## src/rtl/seq_pkg.sv

```systemverilog
// Shared types and sizes for the seq_playback LED sequencer.
// Holds the playback state enum, word/element sizes and the element-select helper.
package seq_pkg;

  localparam int NIBBLE_W = 4;
  localparam int WORD_W   = 64;
  localparam int MAX_ELEM = 16;
  localparam int STEP_W   = $clog2(MAX_ELEM);
  localparam int CNT_W    = 16;

  typedef enum logic [1:0] {
    IDLE = 2'd0,
    ON   = 2'd1,
    OFF  = 2'd2,
    DONE = 2'd3
  } state_t;

  // Element k lives in bits [4k+3:4k] of the packed sequence word.
  function automatic logic [NIBBLE_W-1:0] elem_of(input logic [WORD_W-1:0] word,
                                                  input logic [STEP_W-1:0] idx);
    return word[idx*NIBBLE_W +: NIBBLE_W];
  endfunction

endpackage

```

## src/rtl/seq_timer.sv

```systemverilog
// Loadable down-counter with a zero flag; a load of N makes zero rise after N cycles
// (counter holds N-1 and stops at 0, so it never wraps).
module seq_timer
  import seq_pkg::*;
#(
  parameter int W = CNT_W
) (
  input  logic         clk,
  input  logic         rst_n,
  input  logic         load,
  input  logic [W-1:0] load_val,
  output logic         zero
);

  logic [W-1:0] cnt_q;

  always_ff @(posedge clk or negedge rst_n) begin
    if (!rst_n) begin
      cnt_q <= '0;
    end else if (load) begin
      cnt_q <= (load_val == '0) ? '0 : load_val - 1'b1;
    end else if (cnt_q != '0) begin
      cnt_q <= cnt_q - 1'b1;
    end
  end

  assign zero = (cnt_q == '0);

endmodule

```

## src/rtl/seq_playback.sv

```systemverilog
// Plays up to 16 packed 4-bit patterns on led, each for ON_CYCLES then blanked for OFF_CYCLES.
// Build macro SEQ_PLAYBACK_GAP_EN enables the blank OFF gap; without it elements play back to back.
module seq_playback
  import seq_pkg::*;
#(
  parameter int ON_CYCLES  = 50,
  parameter int OFF_CYCLES = 25
) (
  input  logic                clk,
  input  logic                R,
  input  logic                start,
  input  logic                abort,
  input  logic [STEP_W-1:0]   len,
  input  logic [WORD_W-1:0]   data,
  output logic [NIBBLE_W-1:0] led,
  output logic [STEP_W-1:0]   step,
  output logic                busy,
  output logic                done,
  output logic [NIBBLE_W-1:0] mvp,
  output state_t              dbg_state
);

  // start is a level request with no ready: it is taken only in IDLE (and only with abort low),
  // acceptance shows as busy on the following cycle; abort is honoured in every state.

  state_t              state_q, state_d;
  logic [STEP_W-1:0]   step_q, step_d;
  logic [STEP_W-1:0]   len_q;
  logic [WORD_W-1:0]   word_q;
  logic                capture;
  logic                timer_load;
  logic [CNT_W-1:0]    timer_val;
  logic                timer_zero;

  always_comb begin
    state_d = state_q;
    step_d  = step_q;
    capture = 1'b0;
    case (state_q)
      IDLE: begin
        if (start && !abort) begin
          state_d = ON;
          step_d  = '0;
          capture = 1'b1;
        end
      end
      ON: begin
        if (abort) begin
          state_d = IDLE;
          step_d  = '0;
        end else if (timer_zero) begin
`ifdef SEQ_PLAYBACK_GAP_EN
          state_d = OFF;
`else
          if (step_q == len_q) begin
            state_d = DONE;
          end else begin
            state_d = ON;
            step_d  = step_q + 1'b1;
          end
`endif
        end
      end
`ifdef SEQ_PLAYBACK_GAP_EN
      OFF: begin
        if (abort) begin
          state_d = IDLE;
          step_d  = '0;
        end else if (timer_zero) begin
          if (step_q == len_q) begin
            state_d = DONE;
          end else begin
            state_d = ON;
            step_d  = step_q + 1'b1;
          end
        end
      end
`endif
      DONE: begin
        state_d = IDLE;
        step_d  = '0;
      end
      default: begin
        state_d = IDLE;
        step_d  = '0;
      end
    endcase
  end

  // Every state entry (including ON->ON on a new element) reloads the duration counter.
  always_comb begin
    timer_load = (state_d != state_q) || (step_d != step_q);
    case (state_d)
      ON:      timer_val = CNT_W'(ON_CYCLES);
      OFF:     timer_val = CNT_W'(OFF_CYCLES);
      default: timer_val = CNT_W'(1);
    endcase
  end

  seq_timer #(.W(CNT_W)) u_timer (
    .clk      (clk),
    .rst_n    (R),
    .load     (timer_load),
    .load_val (timer_val),
    .zero     (timer_zero)
  );

  always_ff @(posedge clk or negedge R) begin
    if (!R) begin
      state_q <= IDLE;
      step_q  <= '0;
      len_q   <= '0;
      word_q  <= '0;
    end else begin
      state_q <= state_d;
      step_q  <= step_d;
      if (capture) begin
        len_q  <= len;
        word_q <= data;
      end
    end
  end

  assign led       = (state_q == ON) ? elem_of(word_q, step_q) : '0;
  assign step      = step_q;
  assign busy      = (state_q == ON) || (state_q == OFF);
  assign done      = (state_q == DONE);
  assign mvp       = word_q[WORD_W-1 -: NIBBLE_W];
  assign dbg_state = state_q;

endmodule

```

## config.mk

```make
export PLATFORM = asap7
export DESIGN_NAME = seq_playback
export DESIGN_NICKNAME = d
export VERILOG_FILES = /design/src/rtl/seq_pkg.sv /design/src/rtl/seq_timer.sv /design/src/rtl/seq_playback.sv
export SDC_FILE = /design/constraint.sdc
export NUM_CORES = 1
export LEC_CHECK = 0
export ABC_AREA = 1
export BUFFER_PORTS_ARGS = -buffer_cell BUFx2_ASAP7_75t_R
export CAP_MARGIN = 5
export CORE_MARGIN = 1.5
export CORE_UTILIZATION = 50
export CORNER = WC
export CTS_BUF_LIST = BUFx8_ASAP7_75t_R
export DETAILED_ROUTE_END_ITERATION = 12
export HOLD_SLACK_MARGIN = 15.0
export PLACE_DENSITY_LB_ADDON = 0.05
export SYNTH_ARGS = -nofsm -noshare
export SYNTH_HDL_FRONTEND = slang
export SYNTH_HIERARCHICAL = 1
export SYNTH_MINIMUM_KEEP_SIZE = 0
export SYNTH_SLANG_ARGS = --single-unit
```

## constraint.sdc

```tcl
# times in ps, capacitances in fF
create_clock -name clk -period 655 [get_ports clk]
set_clock_uncertainty 20 [all_clocks]
set_input_delay 131 -clock clk [delete_from_list [all_inputs] [get_ports clk]]
set_output_delay 131 -clock clk [all_outputs]
set_load 5 [all_outputs]
```

==> results of run 1 <==
-- state kept, by name, summed over array words and instances (netlist names) --
signal         flops
dbg_state          2
len_q              4
step               4
word_q            64
u_timer/cnt_q     16
-- timing repair --
| action | in CTS | in global routing |
|---|---|---|
| resized for setup | 16 | 9 |
| setup endpoints to repair | 18 | 18 |
| pin swaps | 8 | 6 |
| setup buffers | 7 | 10 |
| cloned | 2 | 0 |
| hold buffers | 0 | 0 |
-- through the flow --
step | worst slack, ps | hold WS, ps | power (uW)
finish | 11.8 | 57.6 | 402
global route | -10.8 | 55.4 | 416
CTS | 0.500 | 57.5 | 398
detailed placement | -19.1 | 92.4 | 302
global placement | -5.44 | 91.3 | 301
floorplan | -69.6 | 82.8 | 275
-- cell usage in the layout (no fill, tap or decap), types with 14 or more instances in the layout --
| cell type | synthesis | layout |
|---|---|---|
| DFFASRHQNx1 | 90 | 90 |
| AO21x1 | 113 | 113 |
| AND2x2 | 15 | 15 |
| OAI21x1 | 24 | 24 |
| BUFx2 | 17 | 122 |
| AOI21x1 | 51 | 51 |
| TIEHIx1 | 2 | 90 |
| NOR2x1 | 105 | 102 |
| NAND2x1 | 60 | 54 |
| INVx1 | 28 | 26 |
| NAND2x2 | 8 | 14 |
| TIELOx1 | 1 | 33 |
-- layout make-up --
type	count	area [sq um]
clock buffers	11	1.92
clock inverters	5	0.452
fillers	956	61.7
inverters	35	1.84
multi-input cells	436	43.9
flip-flops and latches	90	34.1
well taps	94	2.74
tie cells	123	5.38
repair buffers	140	11.1
-- critical path, stage by stage (launching register included) --
cell and delay, ps:
DFFASRHQNx1 108, NAND2x2 36, NOR2x2 20, AND3x2 31
AND3x1 27, AND3x4 41, NAND2x2 22, OA21x2 56
BUFx6f 36, NOR2x2 19, NAND2x2 20, NOR2x2 23
NAND2x2 22, INVx2 15, AOI21x1 30, BUFx6f 45
AOI21x1 24, NOR2x2 16
-- cell families (layout without fill, tap and decap cells) --
| family | after synthesis | in the layout |
|---|---|---|
| compound gates | 201 | 201 |
| xor+xnor | 19 | 19 |
| buf+inv | 71 | 191 |
| flops | 90 | 90 |
| other cells | 3 | 123 |
| simple gates | 216 | 216 |
-- path summary, 6_finish.rpt --
kind | startpoint | endpoint | cells past startpoint
max | u_timer/cnt_q[0] | u_timer/cnt_q[3] | 17
min | data[16] | word_q[16] | 2
max reg2reg | u_timer/cnt_q[0] | u_timer/cnt_q[3] | 17
min reg2reg | word_q[23] | word_q[23] | 2
max in group asynchronous | R | word_q[9] | 2
min in group asynchronous | R | word_q[6] | 1
-- routing by layer --
metal  part of all wire [%]  up-vias
M1                        -     2295
M2                       41     3224
M3                       46      290
M4                      9.1       53
M5                      4.4        0
M6                        0        0
M7                        0        -
-- power groups by stage --
stage | Clock [uW] | Sequential (uW) | Combinational (uW)
after CTS | 95.3 | 164 | 139
after detailed placement | 0 | 166 | 136
final | 94.6 | 164 | 143
after global routing | 99.4 | 166 | 151
after global placement | 0 | 165 | 135
after floorplan | 0 | 166 | 110
==> summary.txt, run 1 <==
Period Utilization, post-route -> 98.2%
core area -> 163 sq um
n_diodes -> 0
Max Slew Vio Count -> 0
# IOs -> 88
CTS root buf -> BUFx8
Achievable Freq -> 1550 MHz
M3 WL -> 782 um
fin area -> 101 sq um
simple logic cell fraction of the synthesized area -> 24.3%
chip height -> 15.9 um
leakage -> 0.975 uW
first-pass GRT wire length -> 2.68 mm
combinational fraction of design power -> 35.7%
Reg clk slew, reported paths -> 31 ps
largest area contributor in the netlist -> DFFASRHQNx1
maximum fanout along the worst path -> 7
Worst EP required -> 684 ps
Relative slew margins -> 22.0%
TritonCTS clock tree -> built
GR Util M3 -> 15.4%
DRC viols -> 0
H-tree lvl count -> 3
post-synthesis adder-cell area fraction -> 0%
commonest register cell after synthesis -> DFFASRHQNx1
cell area after synthesis -> 82.8 sq um
post-synthesis sequential element count -> 90
Synth top area share -> 41.2%
grt ovf -> 0
gr usage total -> 8.32%
Hold Crit Class -> input port to flop
setup slack, reg-to-reg -> 12 ps
XOR/XNOR Fraction of Synth Area -> 3.68%
CTS Sinks -> 90
Post-synth ARST share -> 100%
Initial DRC Count -> 123
sw frac -> 35.4%
Die Wd -> 15.9 um
M4 routed wirelength -> 155 um
Post-DP HPWL -> 1.25 mm
crit path kind -> flop to flop
vias in the first global route -> 5447
vias -> 5862
top cells by area, synth -> DFFASRHQNx1 41%, AO21x1 12%, NOR2x1 11%, AOI21x1 7.2%, NAND2x1 6.3%
outcome -> finished clean
Placer Congestion -> 0.553
M4 usage -> 2.59%
Final Setup Violations -> 0
share of cells above drive strength 1 -> 28.8%
ANT nets after route -> 0
Post-DP Area -> 96.7 sq um
port buffer count -> 87
syn_area_per_cell -> 0.138 sq um
RSZ-0062 raised after global routing -> yes
GR Layer Usage M2 -> 20.2%
Critical Path End Type -> flop
setup TNS -> 0 ps
power density cells -> 3960 nW/um^2
largest family of logic cells by synthesized area -> simple AND/OR/NAND/NOR gates
grt peak-use layer -> M2
first drt pass iteration count -> 3
Avg WL per Cell -> 1.83 um
Commonest cells post-synth -> 113 x AO21x1, 105 x NOR2x1, 90 x DFFASRHQNx1, 60 x NAND2x1, 51 x AOI21x1
CP arrival -> 672 ps
pin count of the biggest net entering global routing -> 71
non-filler instance count after layout -> 934
fin crit period -> 643 ps
Synth Warn # -> 33
sequential share of power -> 40.8%
Layout area overhead -> 22.4%
register area share after synthesis -> 41.2%
Clock power frac -> 23.5%
Starting Density -> 50.8%
Post-Syn Instances -> 600
most common cell in the synthesized netlist -> AO21x1
placed cells -> 899
Compound-Gate Fraction of Synth Area -> 24.2%
die area -> 252 sq um
Clock Path Buffers -> 2
Clk Latency, worst-skew pair -> 79 ps
wl on M2 -> 693 um
endpoints failing hold -> 0
Util after Layout -> 62.2%
worst vdd ir -> 0.00131 V
Max Cap Viol -> 0
Pint -> 259 uW
sw power -> 142 uW
Total Wirelength -> 1.71 mm
Slew @ Worst Pin -> 249 ps
Cell variety after synth -> 31
total CTS buffers -> 9
vias per cell -> 6.28
CP Launch Type -> flop
FP Rows -> 47
fin nets -> 907
(Power assumes the default switching activity.)
==> inputs of run 2 (changes only) <==
SYNTH_HIERARCHICAL = default   (was 1)
SYNTH_MINIMUM_KEEP_SIZE = default   (was 0)
==> run 2 against run 1 <==
Compared with the run above: synthesized area down 13%; utilization decreased by 0.49 points; synthesized cell count shrank 18%; via count fell by 15%; die area fell by 11%; sequential share of layout area is 6.3 points higher; critical path depth fell by 9.
==> summary.txt, run 2 <==
# IOs -> 88 (unchanged)
number of flip-flops in the largest register -> 64 (unchanged)
outcome -> finished clean (unchanged)
CP arrival -> 479 ps (was 672 ps)
post-synthesis sequential element count -> 90 (unchanged)
Post-Syn Instances -> 495 (was 600)
chip height -> 15.0 um (was 15.9 um)
min-delay src -> data[54] (was data[16])
grt peak-use layer -> M2 (unchanged)
port buffer count -> 87 (unchanged)
H-tree lvl count -> 3 (unchanged)
core area -> 139 sq um (was 163 sq um)
CTS Sinks -> 90 (unchanged)
gr usage total -> 7.78% (was 8.32%)
power consumption -> 466 uW (was 402 uW)
Hold Crit Class -> input port to flop (unchanged)
RR Startpoint -> step[1] (was u_timer/cnt_q[0])
sequential share of power -> 37.6% (was 40.8%)
most frequent cells in the layout -> 145 x AO21x1, 94 x BUFx2, 90 x DFFASRHQNx1, 90 x TIEHIx1, 84 x NOR2x1 (was 122 x BUFx2, 113 x AO21x1, 102 x NOR2x1)
Post-synth ARST share -> 100% (unchanged)
endpoints failing hold -> 0 (unchanged)
Max Slew Vio Count -> 0 (unchanged)
WHS Endpoint -> word_q[54] (was word_q[16])
CP Launch Type -> flop (unchanged)
share of cells above drive strength 1 -> 27.2% (was 28.8%)
register area share after synthesis -> 47.6% (was 41.2%)
first-pass GRT wire length -> 2.30 mm (was 2.68 mm)
Post-DP HPWL -> 1.06 mm (was 1.25 mm)
Reg clk slew, reported paths -> 26 ps (was 31 ps)
most common cell in the synthesized netlist -> AO21x1 (unchanged)
Avg WL per Cell -> 1.88 um (was 1.83 um)
biggest regs -> word_q: 64 flops, u_timer.cnt_q: 16 flops (was word_q: 64 flops, u_timer/cnt_q: 16 flops)
Synth top area share -> 47.6% (was 41.2%)
multi-input gate area in the final layout -> 33.7 sq um (was 43.9 sq um)
largest area contributor in the netlist -> DFFASRHQNx1 (unchanged)
setup TNS -> 0 ps (unchanged)
cell area after synthesis -> 71.7 sq um (was 82.8 sq um)
crit path kind -> flop to primary output (was flop to flop)
pin count of the biggest net entering global routing -> 70 (was 71)
vias per cell -> 6.56 (was 6.28)
TritonCTS clock tree -> built (unchanged)
ANT nets after route -> 0 (unchanged)
combinational fraction of design power -> 44.5% (was 35.7%)
vias in the first global route -> 4604 (was 5447)
Cell variety after synth -> 34 (was 31)
Pint -> 293 uW (was 259 uW)
Initial DRC Count -> 185 (was 123)
total CTS buffers -> 9 (unchanged)
Total Wirelength -> 1.42 mm (was 1.71 mm)
Commonest cells post-synth -> 145 x AO21x1, 90 x DFFASRHQNx1, 84 x NOR2x1, 29 x BUFx2, 22 x INVx1 (was 113 x AO21x1, 105 x NOR2x1, 90 x DFFASRHQNx1, 60 x NAND2x1, 51 x AOI21x1)
sw power -> 172 uW (was 142 uW)
Max Cap Viol -> 0 (unchanged)
die area -> 224 sq um (was 252 sq um)
reg2reg end -> u_timer.cnt_q[12] (was u_timer/cnt_q[3])
Starting Density -> 51.7% (was 50.8%)
cts hold-fix bufs -> 0 (unchanged)
Final Setup Violations -> 0 (unchanged)
worst vdd ir -> 0.00295 V (was 0.00131 V)
maximum fanout along the worst path -> 16 (was 7)
Period Utilization, post-route -> 96.1% (was 98.2%)
Placer Congestion -> 0.522 (was 0.553)
commonest non-fill, non-tap cell in the layout -> AO21x1 (was BUFx2)
Clock Path Buffers -> 2 (unchanged)
r2r worst-path depth -> 10 (was 17)
Layout area overhead -> 19.2% (was 22.4%)
fill count -> 787 (was 956)
leakage -> 0.808 uW (was 0.975 uW)
top cells by area, synth -> DFFASRHQNx1 48%, AO21x1 18%, NOR2x1 10%, BUFx2 3.0%, AOI21x1 2.1% (was DFFASRHQNx1 41%, AO21x1 12%, NOR2x1 11%, AOI21x1 7.2%, NAND2x1 6.3%)
Slew @ Worst Pin -> 226 ps (was 249 ps)
Synth Warn # -> 1 (was 33)
vias -> 4954 (was 5862)
FP Rows -> 43 (was 47)
Clk Latency, worst-skew pair -> 78 ps (was 79 ps)
Achievable Freq -> 1590 MHz (was 1550 MHz)
GR Layer Usage M2 -> 18.2% (was 20.2%)
setup slack, reg-to-reg -> 58 ps (was 12 ps)
sw frac -> 36.9% (was 35.4%)
Relative slew margins -> 29.3% (was 22.0%)
CTS root buf -> BUFx8 (unchanged)
Die Wd -> 15.0 um (was 15.9 um)
M4 usage -> 2.58% (was 2.59%)
commonest register cell after synthesis -> DFFASRHQNx1 (unchanged)
register area -> 34.1 sq um (unchanged)
Critical Path End Type -> primary output (was flop)
grt ovf -> 0 (unchanged)
fin nets -> 737 (was 907)
fin crit period -> 630 ps (was 643 ps)
Worst EP required -> 504 ps (was 684 ps)
power density cells -> 5450 nW/um^2 (was 3960 nW/um^2)
syn_area_per_cell -> 0.145 sq um (was 0.138 sq um)
Clock power frac -> 17.9% (was 23.5%)
first drt pass iteration count -> 4 (was 3)
Hold Crit Depth -> 2 (unchanged)
n_diodes -> 0 (unchanged)
largest register by flop count -> word_q (unchanged)
DRC viols -> 0 (unchanged)
GR Util M3 -> 14.6% (was 15.4%)
RSZ-0062 raised after global routing -> no (was yes)
## run 2: cell count changes after synthesis, sizes merged, moves of 2 or more
cell,before,now
XOR2,10,7
XNOR2,9,7
AO221,0,4
OAI21,24,6
NOR2,113,87
INV,35,27
AOI21,51,13
AO21,113,146
NAND2,68,18
AND3,8,13
AND2,15,19
OR2,5,1
BUF,36,33
## run 2: logic make-up after synthesis
logic type                share of synthesized area (%)
AOI/OAI and AO/OA                                  24.1
buffers and inverters                              5.37
and+or+nand+nor                                    19.7
xor gates and xnor gates                           3.15
DFF                                                47.6
other                                            0.0610
## run 2: how the worst max path moves through the flow
stage	startpoint	to	cells after the start	slack, ps
detailed placement	step[0]	u_timer.cnt_q[13]	10	53
global route	step[1]	led[1]	7	4
global placement	step[0]	u_timer.cnt_q[13]	10	62
finish	step[0]	led[1]	8	25
CTS	step[0]	led[0]	7	3
floorplan	step[1]	led[0]	8	76
## run 2: critical path, cell delays in order (launching register included)
cell and delay (ps):
DFFASRHQNx1 100, BUFx6f 40, BUFx4f 41, AO21x1 38
AO21x1 34, AO21x1 35, AO21x1 38, AOI21x1 21
BUFx2 48
## run 2: through the flow
stage	area [sq um]	hold slack [ps]	worst slack (ps)	util (%)	std cells
after floorplan	75.6	71.1	75.9	-	584
after global placement	83.0	74.8	61.7	59.9	737
after global routing	85.5	56.3	4.48	61.7	755
after detailed placement	83.0	78.3	53.3	59.9	737
after CTS	85.0	59.9	2.73	61.4	752
final	85.5	61.0	25.3	61.7	755
## run 2: what timing repair did
action / in CTS / in global routing
cloned: 0 / 1
gates resized for setup: 1 / 8
endpoints found under the setup margin: 4 / 4
setup buffers: 0 / 2
endpoints found under the hold margin: 0 / 0
## run 2: layout make-up
type                            instances  area share, %
Clock buffer                           10           2.05
Clock inverter                          5          0.324
Inverter                               27           1.55
Multi-Input combinational cell        344           39.4
Sequential cell                        90           39.9
Tap cell                               86           2.93
Tie cell                               90           4.61
Timing Repair Buffer                  102           9.16
Timing Repair inverter                  1         0.0682
## run 2: power by group through the flow
| stage | Sequential (uW) | Combinational [uW] | Clock (uW) |
|---|---|---|---|
| 2_1_floorplan | 173 | 179 | 0 |
| 3_3_place_gp | 177 | 203 | 0 |
| 3_5_place_dp | 177 | 205 | 0 |
| 4_1_cts | 175 | 206 | 84.8 |
| 5_1_grt | 177 | 219 | 89.5 |
| 6_report | 175 | 208 | 83.3 |
## run 2: per-layer routing
layer,part of all wire [%],wire [um]
M4,8.6,122
M2,40,568
M3,47,672
M6,0,0
M5,4.3,61
M7,0,0
==> inputs of run 3 (changes only) <==
PLACE_DENSITY = 0.76   (was default)
PLACE_DENSITY_LB_ADDON = default   (was 0.05)
REMOVE_ABC_BUFFERS = 1   (was default)
==> run 3 against run 2 <==
Compared with the run above: global-route usage increased by 0.24 points; sequential power about the same; critical path type unchanged; combinational power about the same; largest power group unchanged; non-clock buffer count decreased by 1; clock power increased by 3.6%; sequential share of layout area increased by 0.068 points.
==> summary.txt, run 3 (same netlist as run 2, synthesis figures left out) <==
CP most frequent cell -> AO21x1 (unchanged)
Initial DRC Count -> 169 (was 185)
Placer Congestion -> 0.536 (was 0.522)
commonest non-fill, non-tap cell in the layout -> AO21x1 (unchanged)
Clk Latency, worst-skew pair -> 77 ps (was 78 ps)
share of cells above drive strength 1 -> 27.1% (was 27.2%)
fill count -> 735 (was 787)
TritonCTS clock tree -> built (unchanged)
Slew @ Worst Pin -> 200 ps (was 226 ps)
Avg WL per Cell -> 1.92 um (was 1.88 um)
DRC viols -> 0 (unchanged)
CP Launch Type -> flop (unchanged)
CP max stage delay -> 113 ps (was 100 ps)
Util after Layout -> 61.6% (was 61.7%)
most frequent cells in the layout -> 145 x AO21x1, 93 x BUFx2, 90 x DFFASRHQNx1, 90 x TIEHIx1, 84 x NOR2x1 (was 145 x AO21x1, 94 x BUFx2, 90 x DFFASRHQNx1, 90 x TIEHIx1, 84 x NOR2x1)
port buffer count -> 87 (unchanged)
pin count of the biggest net entering global routing -> 70 (unchanged)
Critical Path End Type -> primary output (unchanged)
endpoints failing hold -> 0 (unchanged)
first drt pass iteration count -> 4 (unchanged)
Max Slew Vio Count -> 0 (unchanged)
crit-path cells -> BUFx3, AO21x1, AO21x1, AND2x2, AO221x1, AOI21x1, BUFx2 (was BUFx6f, BUFx4f, AO21x1, AO21x1, AO21x1, AO21x1, AOI21x1, BUFx2)
Clock Path Buffers -> 2 (unchanged)
Reg clk slew, reported paths -> 26 ps (about the same)
chip height -> 15.0 um (unchanged)
die area -> 224 sq um (unchanged)
setup slack, reg-to-reg -> 75 ps (was 58 ps)
ANT nets after route -> 0 (unchanged)
CP arrival -> 484 ps (was 479 ps)
Worst EP required -> 504 ps (about the same)
setup TNS -> 0 ps (unchanged)
grt ovf -> 0 (unchanged)
min-delay src -> data[36] (was data[54])
power density cells -> 5470 nW/um^2 (was 5450 nW/um^2)
Starting Density -> 51.7% (unchanged)
total CTS buffers -> 9 (unchanged)
Die Wd -> 15.0 um (unchanged)
Max Cap Viol -> 0 (unchanged)
crit path kind -> flop to primary output (unchanged)
vias -> 4930 (was 4954)
maximum fanout along the worst path -> 18 (was 16)
RR Startpoint -> u_timer.cnt_q[10] (was step[1])
Critical path origin -> step[0] (unchanged)
worst vdd ir -> 0.00279 V (was 0.00295 V)
vias in the first global route -> 4764 (was 4604)
biggest regs -> word_q: 64 flops, u_timer.cnt_q: 16 flops (unchanged)
CP delay by family, top -> compound AO/OA/AOI/OAI gates (unchanged)
Period Utilization, post-route -> 97.0% (was 96.1%)
Post-DP HPWL -> 1.08 mm (was 1.06 mm)
fin crit period -> 635 ps (was 630 ps)
CTS Sinks -> 90 (unchanged)
WP buf/inv -> 2 (was 3)
FP Rows -> 43 (unchanged)
Hold Crit Class -> input port to flop (unchanged)
Slowest-stage cell, CP -> DFFASRHQNx1 (unchanged)
n_diodes -> 0 (unchanged)
wl on M2 -> 537 um (was 568 um)
CTS root buf -> BUFx8 (unchanged)
H-tree lvl count -> 3 (unchanged)
vias per cell -> 6.54 (was 6.56)
worst hold margin -> 61.2 ps (was 61.0 ps)
leakage -> 0.800 uW (was 0.808 uW)
Relative slew margins -> 37.4% (was 29.3%)
number of flip-flops in the largest register -> 64 (unchanged)
core area -> 139 sq um (unchanged)
Final Setup Violations -> 0 (unchanged)
outcome -> finished clean (unchanged)
first-pass GRT wire length -> 2.36 mm (was 2.30 mm)
cts hold-fix bufs -> 0 (unchanged)
gr usage total -> 8.03% (was 7.78%)
Achievable Freq -> 1570 MHz (was 1590 MHz)
Layout area overhead -> 19.0% (was 19.2%)
M3 WL -> 692 um (was 672 um)
largest register by flop count -> word_q (unchanged)
fin nets -> 735 (was 737)
Total Wirelength -> 1.45 mm (was 1.42 mm)
# IOs -> 88 (unchanged)
M4 routed wirelength -> 163 um (was 122 um)
## run 3: changes by cell type in the layout (fill, tap and decap cells not counted), sizes merged
| cell | before | now |
|---|---|---|
| BUF | 112 | 111 |
## run 3: repair_timing
item                                    4_1_cts  5_1_grt
pin swaps                                     0        0
endpoints found under the hold margin         0        0
resized for setup                             1        3
setup buffers                                 0        1
endpoints found under the setup margin        2        4
## run 3: worst paths after layout
kind	cells past startpoint	to
setup / recovery	7	led[1]
hold / removal	2	word_q[36]
setup reg to reg	10	u_timer.cnt_q[13]
hold reg to reg	1	u_timer.cnt_q[15]
max in group asynchronous	2	word_q[13]
min in group asynchronous	1	word_q[50]
## run 3: where the power goes
part / switching [uW] / internal (uW)
Clock: 43.3 / 42.9
Combinational: 103 / 102
Sequential: 27.8 / 147
Total: 174 / 292
## run 3: cell type report
class	count	area [sq um]	share of cell area (%)
clock buffers	10	1.75	2.05
flip-flops and latches	90	34.1	40.0
repair buffers	101	7.67	8.99
multi-input cells	344	33.7	39.4
well taps	86	2.51	2.94
tie cells	90	3.94	4.61
clock inverters	6	0.394	0.461
inverters	27	1.28	1.50
## run 3: metrics by stage
| step | instances | area (sq um) | power (uW) | worst slack [ps] |
|---|---|---|---|---|
| after floorplan | 551 | 73.0 | 352 | -212 |
| after global placement | 737 | 83.0 | 378 | 84.7 |
| after detailed placement | 737 | 83.0 | 382 | 70.8 |
| after CTS | 753 | 85.2 | 468 | 0.423 |
| after global routing | 754 | 85.3 | 485 | -0.855 |
| final | 754 | 85.3 | 467 | 19.6 |
## run 3: metal layers
layer | track usage, % | share of wire [%] | vias to the layer above
M7 | 0 | 0 | -
M6 | 0 | 0 | 0
M5 | 2.92 | 3.9 | 0
M4 | 2.91 | 11 | 48
M3 | 15.6 | 48 | 312
M2 | 18.0 | 37 | 2678
M1 | - | - | 1892
## run 3: worst register-to-register path, stage by stage, from the launching register on
cell and delay, ps:
DFFASRHQNx1 121, NAND2x1 38, NOR2x1 32, AND2x4 39
NAND2x2 43, AND2x4 46, INVx2 12, AOI21x1 21
OAI21x1 20, AOI21x1 84, AND3x2 74
